--- src/rtl/eth_pkg.sv ---
// Shared Ethernet TX definitions: FSM state type, CRC-32 constants, beat
// geometry and small byte-lane helpers used by the FCS inserter and its
// CRC engine.
package eth_pkg;

    // Streaming beat geometry.
    localparam int BEAT_BYTES = 8;
    localparam int BEAT_BITS  = 8 * BEAT_BYTES;

    // Frame byte counter width and saturation value.
    localparam int              CNT_W   = 7;
    localparam logic [CNT_W-1:0] CNT_MAX = 7'd127;

    // Smallest legal Ethernet frame, FCS excluded.
    localparam int ETH_MIN_FRAME_BYTES = 60;

    // IEEE 802.3 CRC-32 polynomial, its bit-reversed form for the
    // LSB-first (reflected) shift register, and the standard seed.
    localparam logic [31:0] CRC32_POLY      = 32'h04C11DB7;
    localparam logic [31:0] CRC32_POLY_REFL = {<<{CRC32_POLY}};
    localparam logic [31:0] CRC32_INIT      = 32'hFFFFFFFF;

    // Inserter FSM states.
    typedef enum logic [1:0] {
        ST_IDLE = 2'd0,
        ST_DATA = 2'd1,
        ST_PAD  = 2'd2,
        ST_FCS  = 2'd3
    } state_e;

    // Advance a reflected CRC-32 register by one byte, LSB first.
    function automatic logic [31:0] crc32_byte(input logic [31:0] crc,
                                               input logic [7:0]  data);
        logic [31:0] c;
        c = crc ^ {24'd0, data};
        for (int i = 0; i < 8; i++) begin
            c = c[0] ? ((c >> 1) ^ CRC32_POLY_REFL) : (c >> 1);
        end
        return c;
    endfunction

    // Number of set bits in a byte-valid mask (0..8).
    function automatic logic [3:0] popcount8(input logic [7:0] keep);
        logic [3:0] n;
        n = 4'd0;
        for (int i = 0; i < 8; i++) begin
            n = n + 4'(keep[i]);
        end
        return n;
    endfunction

    // Contiguous byte-valid mask with the low n lanes set (n = 0..8).
    function automatic logic [7:0] keep_mask(input logic [3:0] n);
        logic [7:0] m;
        for (int i = 0; i < 8; i++) begin
            m[i] = (4'(i) < n);
        end
        return m;
    endfunction

    // Expand a byte-valid mask into a 64-bit data mask.
    function automatic logic [BEAT_BITS-1:0] lane_mask64(input logic [7:0] keep);
        logic [BEAT_BITS-1:0] m;
        for (int i = 0; i < 8; i++) begin
            m[8*i +: 8] = {8{keep[i]}};
        end
        return m;
    endfunction

    // Byte counter increment that sticks at CNT_MAX.
    function automatic logic [CNT_W-1:0] sat_add(input logic [CNT_W-1:0] cnt,
                                                 input logic [3:0]       n);
        logic [CNT_W:0] s;
        s = {1'b0, cnt} + {4'd0, n};
        return (s > {1'b0, CNT_MAX}) ? CNT_MAX : s[CNT_W-1:0];
    endfunction

endpackage

--- src/rtl/crc32.sv ---
// Parallel reflected CRC-32 over a byte-sliced beat. Bytes whose in_valid
// bit is set are folded in lane order (lane 0 first). in_crc_reset reloads
// the seed after the current beat has been folded, so the beat carrying it
// still contributes to out_crc.
import eth_pkg::*;

module crc32 #(
    parameter int          SLICE_LENGTH    = 8,
    parameter logic [31:0] INITIAL_CRC     = CRC32_INIT,
    parameter bit          REGISTER_OUTPUT = 1'b0,
    parameter bit          INVERT_OUTPUT   = 1'b1
) (
    input  logic                      clk,
    input  logic                      rst,
    input  logic [8*SLICE_LENGTH-1:0] in_data,
    input  logic [SLICE_LENGTH-1:0]   in_valid,
    input  logic                      in_crc_reset,
    output logic [31:0]               out_crc
);

    logic [31:0] crc_q;
    logic [31:0] crc_d;
    logic [31:0] crc_next;
    logic [31:0] crc_view;

    // Fold the valid bytes of this beat into the running remainder.
    // NOTE: every always_comb output gets a default before any branch so no latch is inferred.
    always_comb begin
        crc_next = crc_q;
        for (int i = 0; i < SLICE_LENGTH; i++) begin
            if (in_valid[i]) begin
                crc_next = crc32_byte(crc_next, in_data[8*i +: 8]);
            end
        end
        crc_d    = in_crc_reset ? INITIAL_CRC : crc_next;
        crc_view = INVERT_OUTPUT ? ~crc_next : crc_next;
    end

    // Running remainder register, reseeded by reset or end of frame.
    // NOTE: state registers use non-blocking assignments so every flop samples pre-edge values.
    always_ff @(posedge clk) begin
        if (!rst) begin
            crc_q <= INITIAL_CRC;
        end else begin
            crc_q <= crc_d;
        end
    end

    if (REGISTER_OUTPUT) begin : g_out_reg
        logic [31:0] out_q;

        // Optional output register for timing-critical consumers.
        always_ff @(posedge clk) begin
            if (!rst) begin
                out_q <= '0;
            end else begin
                out_q <= crc_view;
            end
        end
        assign out_crc = out_q;
    end else begin : g_out_comb
        assign out_crc = crc_view;
    end

endmodule

--- src/rtl/eth_tx_fcs_insert.sv ---
// Ethernet TX FCS inserter: passes a 64-bit AXI-Stream frame through a
// one-beat output register, optionally zero-pads it to MIN_FRAME_BYTES,
// and appends the 4-byte CRC-32 FCS immediately after the last byte. When
// the FCS does not fit in the last beat, its remaining bytes follow in one
// extra beat.
// Build option: define ETH_TX_PAD_EN to enable minimum-length padding;
// without it the PAD state is never entered and MIN_FRAME_BYTES is ignored.
import eth_pkg::*;

module eth_tx_fcs_insert #(
    parameter int          MIN_FRAME_BYTES = ETH_MIN_FRAME_BYTES,
    parameter logic [31:0] INITIAL_CRC     = CRC32_INIT
) (
    input  logic                 clk,
    input  logic                 rst,
    input  logic [BEAT_BITS-1:0] s_tdata,
    input  logic [7:0]           s_tkeep,
    input  logic                 s_tvalid,
    input  logic                 s_tlast,
    output logic                 s_tready,
    output logic [BEAT_BITS-1:0] m_tdata,
    output logic [7:0]           m_tkeep,
    output logic                 m_tvalid,
    output logic                 m_tlast,
    input  logic                 m_tready
);

    if (MIN_FRAME_BYTES < 1 || MIN_FRAME_BYTES > int'(CNT_MAX)) begin : g_bad_min
        $error("eth_tx_fcs_insert: MIN_FRAME_BYTES must lie in 1..127");
    end

    state_e               state_q,    state_d;
    logic [CNT_W-1:0]     cnt_q,      cnt_d;
    logic [BEAT_BITS-1:0] m_tdata_q,  m_tdata_d;
    logic [7:0]           m_tkeep_q,  m_tkeep_d;
    logic                 m_tvalid_q, m_tvalid_d;
    logic                 m_tlast_q,  m_tlast_d;
    logic [31:0]          rem_q,      rem_d;
    logic [7:0]           rem_keep_q, rem_keep_d;

    logic                 out_ready;
    logic                 fire;
    logic [3:0]           in_cnt;
    logic [BEAT_BITS-1:0] beat_data;
    logic [3:0]           beat_ce;
    logic                 beat_emit;
    logic                 beat_final;
    logic                 pad_next;
    logic [CNT_W-1:0]     cnt_upd;
    logic [7:0]           crc_keep;
    logic [31:0]          crc_fcs;
    logic [95:0]          fcs_wide;

    // The output register can take a new beat when empty or being drained.
    assign out_ready = !m_tvalid_q || m_tready;
    assign s_tready  = rst && out_ready && (state_q == ST_IDLE || state_q == ST_DATA);
    assign fire      = s_tvalid && s_tready;

    assign m_tdata  = m_tdata_q;
    assign m_tkeep  = m_tkeep_q;
    assign m_tvalid = m_tvalid_q;
    assign m_tlast  = m_tlast_q;

    // Decide the content of the beat being emitted this cycle: how many
    // data/pad lanes it carries (beat_ce) and whether the FCS follows it.
    always_comb begin
        in_cnt     = popcount8(s_tkeep);
        beat_data  = '0;
        beat_ce    = 4'd0;
        beat_emit  = 1'b0;
        beat_final = 1'b0;
        pad_next   = 1'b0;
        cnt_upd    = cnt_q;
        case (state_q)
            ST_IDLE, ST_DATA: begin
                if (fire) begin
                    beat_emit = 1'b1;
                    // Lanes past the last valid byte become zero pad or FCS.
                    beat_data = s_tdata & lane_mask64(s_tkeep);
                    if (!s_tlast) begin
                        beat_ce = 4'd8;
                        cnt_upd = sat_add(cnt_q, in_cnt);
                    end else begin
`ifdef ETH_TX_PAD_EN
                        if (int'(cnt_q) + int'(in_cnt) >= MIN_FRAME_BYTES) begin
                            beat_ce    = in_cnt;
                            beat_final = 1'b1;
                        end else if (MIN_FRAME_BYTES - int'(cnt_q) <= BEAT_BYTES) begin
                            beat_ce    = 4'(MIN_FRAME_BYTES - int'(cnt_q));
                            beat_final = 1'b1;
                        end else begin
                            beat_ce  = 4'd8;
                            pad_next = 1'b1;
                            cnt_upd  = sat_add(cnt_q, 4'd8);
                        end
`else
                        beat_ce    = in_cnt;
                        beat_final = 1'b1;
`endif
                    end
                end
            end
`ifdef ETH_TX_PAD_EN
            ST_PAD: begin
                if (out_ready) begin
                    beat_emit = 1'b1;
                    if (MIN_FRAME_BYTES - int'(cnt_q) > BEAT_BYTES) begin
                        beat_ce = 4'd8;
                        cnt_upd = sat_add(cnt_q, 4'd8);
                    end else begin
                        beat_ce    = 4'(MIN_FRAME_BYTES - int'(cnt_q));
                        beat_final = 1'b1;
                    end
                end
            end
`endif
            default: ;
        endcase
        crc_keep = beat_emit ? keep_mask(beat_ce) : 8'h00;
    end

    crc32 #(
        .SLICE_LENGTH    (BEAT_BYTES),
        .INITIAL_CRC     (INITIAL_CRC),
        .REGISTER_OUTPUT (1'b0),
        .INVERT_OUTPUT   (1'b1)
    ) u_crc32 (
        .clk          (clk),
        .rst          (rst),
        .in_data      (beat_data),
        .in_valid     (crc_keep),
        .in_crc_reset (beat_final),
        .out_crc      (crc_fcs)
    );

    // Assemble the output beat, splice in the FCS and step the FSM.
    always_comb begin
        state_d    = state_q;
        m_tdata_d  = m_tdata_q;
        m_tkeep_d  = m_tkeep_q;
        m_tvalid_d = m_tvalid_q;
        m_tlast_d  = m_tlast_q;
        rem_d      = rem_q;
        rem_keep_d = rem_keep_q;
        // FCS shifted up to the first free lane; bits 95:64 are the bytes
        // that spill into the following beat.
        fcs_wide   = {64'd0, crc_fcs} << {beat_ce, 3'b000};

        if (out_ready) begin
            m_tvalid_d = 1'b0;
            m_tdata_d  = '0;
            m_tkeep_d  = 8'h00;
            m_tlast_d  = 1'b0;
            if (state_q == ST_FCS) begin
                m_tvalid_d = 1'b1;
                m_tdata_d  = {32'd0, rem_q};
                m_tkeep_d  = rem_keep_q;
                m_tlast_d  = 1'b1;
                state_d    = ST_IDLE;
            end else if (beat_emit) begin
                m_tvalid_d = 1'b1;
                if (!beat_final) begin
                    m_tdata_d = beat_data;
                    m_tkeep_d = 8'hFF;
                    state_d   = (pad_next || state_q == ST_PAD) ? ST_PAD : ST_DATA;
                end else begin
                    m_tdata_d = beat_data | fcs_wide[63:0];
                    if (beat_ce > 4'd4) begin
                        m_tkeep_d  = 8'hFF;
                        rem_d      = fcs_wide[95:64];
                        rem_keep_d = keep_mask(beat_ce - 4'd4);
                        state_d    = ST_FCS;
                    end else begin
                        m_tkeep_d = keep_mask(beat_ce + 4'd4);
                        m_tlast_d = 1'b1;
                        state_d   = ST_IDLE;
                    end
                end
            end
        end

        cnt_d = (state_d == ST_IDLE) ? '0 : cnt_upd;
    end

    // Register FSM, byte counter, pending FCS bytes and the output stage.
    // NOTE: reset is synchronous and active-low here, so it is sampled only on a rising clk edge.
    always_ff @(posedge clk) begin
        if (!rst) begin
            state_q    <= ST_IDLE;
            cnt_q      <= '0;
            m_tdata_q  <= '0;
            m_tkeep_q  <= 8'h00;
            m_tvalid_q <= 1'b0;
            m_tlast_q  <= 1'b0;
            rem_q      <= '0;
            rem_keep_q <= 8'h00;
        end else begin
            state_q    <= state_d;
            cnt_q      <= cnt_d;
            m_tdata_q  <= m_tdata_d;
            m_tkeep_q  <= m_tkeep_d;
            m_tvalid_q <= m_tvalid_d;
            m_tlast_q  <= m_tlast_d;
            rem_q      <= rem_d;
            rem_keep_q <= rem_keep_d;
        end
    end

endmodule
--- config.mk ---
export PLATFORM = ihp-sg13g2
export DESIGN_NAME = eth_tx_fcs_insert
export DESIGN_NICKNAME = d
export VERILOG_FILES = /design/src/rtl/eth_pkg.sv /design/src/rtl/crc32.sv /design/src/rtl/eth_tx_fcs_insert.sv
export SDC_FILE = /design/constraint.sdc
export NUM_CORES = 1
export LEC_CHECK = 0
export ABC_AREA = 1
export BUFFER_PORTS_ARGS = -buffer_cell sg13g2_buf_4
export CORE_ASPECT_RATIO = 1.4
export CORE_MARGIN = 20
export CORE_UTILIZATION = 40
export DETAILED_ROUTE_END_ITERATION = 12
export GPL_TIMING_DRIVEN = 0
export PLACE_DENSITY = 0.58
export SETUP_SLACK_MARGIN = 0.3
export SYNTH_ARGS = -nofsm -noshare
export SYNTH_HDL_FRONTEND = slang
export SYNTH_HIERARCHICAL = 1
export SYNTH_SLANG_ARGS = --single-unit
--- constraint.sdc ---
create_clock -name clk -period 18.8 [get_ports clk]
set_input_delay 3.76 -clock clk [delete_from_list [all_inputs] [get_ports clk]]
set_output_delay 3.76 -clock clk [all_outputs]
set_load 0.02 [all_outputs]
==> results.tsv <==
stage	metric	value	unit
status	status	finished with violations	
status	violations	fanout limit	
setup_path	path_max_fanout	8	
timing	setup-tns-final	0	ns
placed_design	place_inst	3519	
synthesis	synth_top_cell_by_area	dfrbpq_1	
cells_and_area	nNetsFinal	3647	
die	rows	93	
grt	grt_start_max_net_pins	17	
min_path	hold_path.class	reg -> reg	
cells_and_area	syn_to_final_growth	18.0	%
timing	clock.fmax	72.7	MHz
flow_run	max_cap_violations	0	
timing	setup_violations	0	
route	wl_metal3	45800	um
clocking	clock-sinks	145	
route	wl_per_cell	35.0	um
grt	grt_first_pass_wirelength	176000	um
route	wl_metal4	21300	um
die	tap_cells	0	
placed_design	hpwl	111000	um
placed_design	io_buffers	151	
grt	grt-ovfl-total	0	
setup_path	cpLargestDelayFamily	simple AND/OR/NAND/NOR gates	
clocking	cts_hold_buf	0	
timing	slew_headroom	73.1	%
setup_path	start_kind	input port	
setup_path	cp_data_required_time	18.98	ns
synthesis	seq_area_frac_synth	19.8	%
route	drt_iter0_drc	2212	
route	viasPerCell	6.48	
synthesis	ys_top_cells_by_area	dfrbpq_1 20%, xnor2_1 15%, nand2_1 13%	
timing	drv_fanout	1	
cells_and_area	diodes	0	
setup_path	critPathMaxStageDelay	0.42	ns
cells_and_area	register_area	7100	um^2
setup_path	end_kind	register	
die	start_util	40.4	%
clocking	cts_setup_buffers	0	
timing	slew_violations	0	
die	die_area	116000	um^2
die	io-pin-count	152	
timing	finalCriticalPeriod	13.76	ns
setup_path	critPathSlowestCell	nand3_1	
synthesis	synth-seq-cells	145	
synthesis	avgSynthCellArea	11.6	um^2
route	routed_wl	125000	um
route	drtPass1Iterations	5	
timing	min_period_over_period	73.2	%
clocking	cts_tree	built	
synthesis	synth_cell_type_count	31	
clocking	cts-root-buf	buf_16	
route	num_vias	23200	
cells_and_area	drive_gt1_share	17.6	%
die	die_y	394	um
timing	worst_pin_slew	0.674	ns
clocking	clockBufferDepth	3	
die	core	88900	um^2
cells_and_area	multiInputGateArea	25200	um^2
synthesis	yosysTopAreaCellShare	19.8	%
clocking	h-tree-depth	5	
clocking	numCtsBuffers	49	
setup_path	crit_type	in -> reg	
cells_and_area	fin_cells	3583	
clocking	cts_resized	0	
timing	rsz0062_at_grt	false	
synthesis	synth-main-ff-cell	dfrbpq_1	
setup_path	timing.critical_path.arrival	13.93	ns
setup_path	path_buf_inv	24	
timing	hold_violations	0	
route	antenna_left	0	
clocking	path_clk_slew	0.02	ns
synthesis	synthesis.area	35900	um^2
placed_design	gp_congestion	0.598	
grt	antenna_found_initial	1	
route	route.detailed.drc	0	
cells_and_area	nFillCells	5641	
setup_path	cp_common_cell	nand2_1	
synthesis	yosysWarnings	4	
timing	fin_skew	0.00903	ns
clocking	clk_latency	0.30	ns
synthesis	netlist_instances	3095	
route	topRoutingLayerUsed	Metal5	
die	dieWidth	293	um
grt	grt.total_usage	14.0	%
grt	grt_pass1_vias	21700	
route	wl_metal2	58200	um
worst reg2reg max path, delay by kind of cell (launching register included):
family,cells,stage delay [ns]
XOR/XNOR,7,1.15
AND/OR/NAND/NOR,47,5.19
buffers and inverters,26,3.30
flip-flops,1,0.18
AO/OA/AOI/OAI,2,0.35
metrics by stage:
stage	utilization (%)	cell area [um^2]	hold WS, ns	setup WS [ns]
floorplan	-	36900	0.258	8.54
global placement	44.0	39100	0.288	5.83
detailed placement	45.1	40100	0.289	5.07
CTS	47.7	42400	0.297	5.39
global route	47.7	42400	0.309	4.38
finish	47.7	42400	0.293	5.04
logic make-up (layout without fill, tap and decap cells):
group / count (synthesis) / count (layout) / synth area share, %
buffers and inverters: 397 / 742 / 9.99
other: 2 / 145 / 0.0404
AOI/OAI and AO/OA: 419 / 419 / 11.6
DFF: 145 / 145 / 19.8
and+or+nand+nor: 1689 / 1689 / 40.5
xor gates and xnor gates: 429 / 429 / 17.3
muxes: 14 / 14 / 0.708
area by class of cell:
cell class              count  area share, %
inverters                 193           2.62
tie cells                 145           2.48
multi-input cells        2551           59.5
flip-flops and latches    145           16.8
clock inverters            15          0.193
repair buffers            281           7.40
plain buffers             204           5.84
clock buffers              49           5.24
registers in the layout, summed over array words and instances, names as in the netlist:
signal and flops:
rem_q 32, m_tkeep 8, m_tvalid 1, state_q 2, u_crc32/crc_q 32, rem_keep_q 5, m_tlast 1, m_tdata 64
routing by layer:
layer   global-route usage [%]  vias to the layer above
Metal1                       -                    10900
Metal2                    35.3                    10700
Metal3                    18.0                     1566
Metal4                    5.24                       49
Metal5                       0                        -
worst paths after layout:
kind / slack [ns] / cells after the start / end / from
min: 0.29 / 2 / rem_keep_q[3] / rem_keep_q[3]
max reg2reg: 8.52 / 82 / rem_q[13] / m_tvalid
min reg2reg: 0.29 / 2 / rem_keep_q[3] / rem_keep_q[3]
max: 5.04 / 84 / rem_q[13] / s_tkeep[0]
placed cells by master, fill, tap and decap left out, types with 6 or more instances in the layout:
cell type,netlist,layout
nor2b_1,80,80
nor3_1,28,28
a21oi_1,170,170
tiehi,2,145
a221oi_1,34,34
nor2_2,39,39
nand3_1,401,401
inv_2,15,15
nand2b_2,27,27
xnor2_1,368,368
inv_4,6,6
buf_8,29,29
inv_1,172,187
nand2_1,629,629
nand2_2,216,216
buf_2,37,37
and2_1,29,29
o21ai_1,166,166
xor2_1,61,61
nor2_1,167,167
a21o_1,38,38
nand2b_1,54,54
a22oi_1,6,6
buf_1,84,214
buf_16,2,51
dfrbpq_1,145,145
nand3b_1,16,16
mux2_1,14,14
buf_4,52,203
Yosys cell counts (34+ instances only):
cell type  number
inv_1         172
buf_1          84
nand2_2       216
buf_4          52
dfrbpq_1      145
nor2_1        167
nand3_1       401
a21oi_1       170
nand2_1       629
xnor2_1       368
a221oi_1       34
nand2b_1       54
a21o_1         38
buf_2          37
nor2_2         39
xor2_1         61
nor2b_1        80
o21ai_1       166
Power is not shown: default switching activity piles up to over one toggle a cycle in this logic, so the estimate is an artifact.
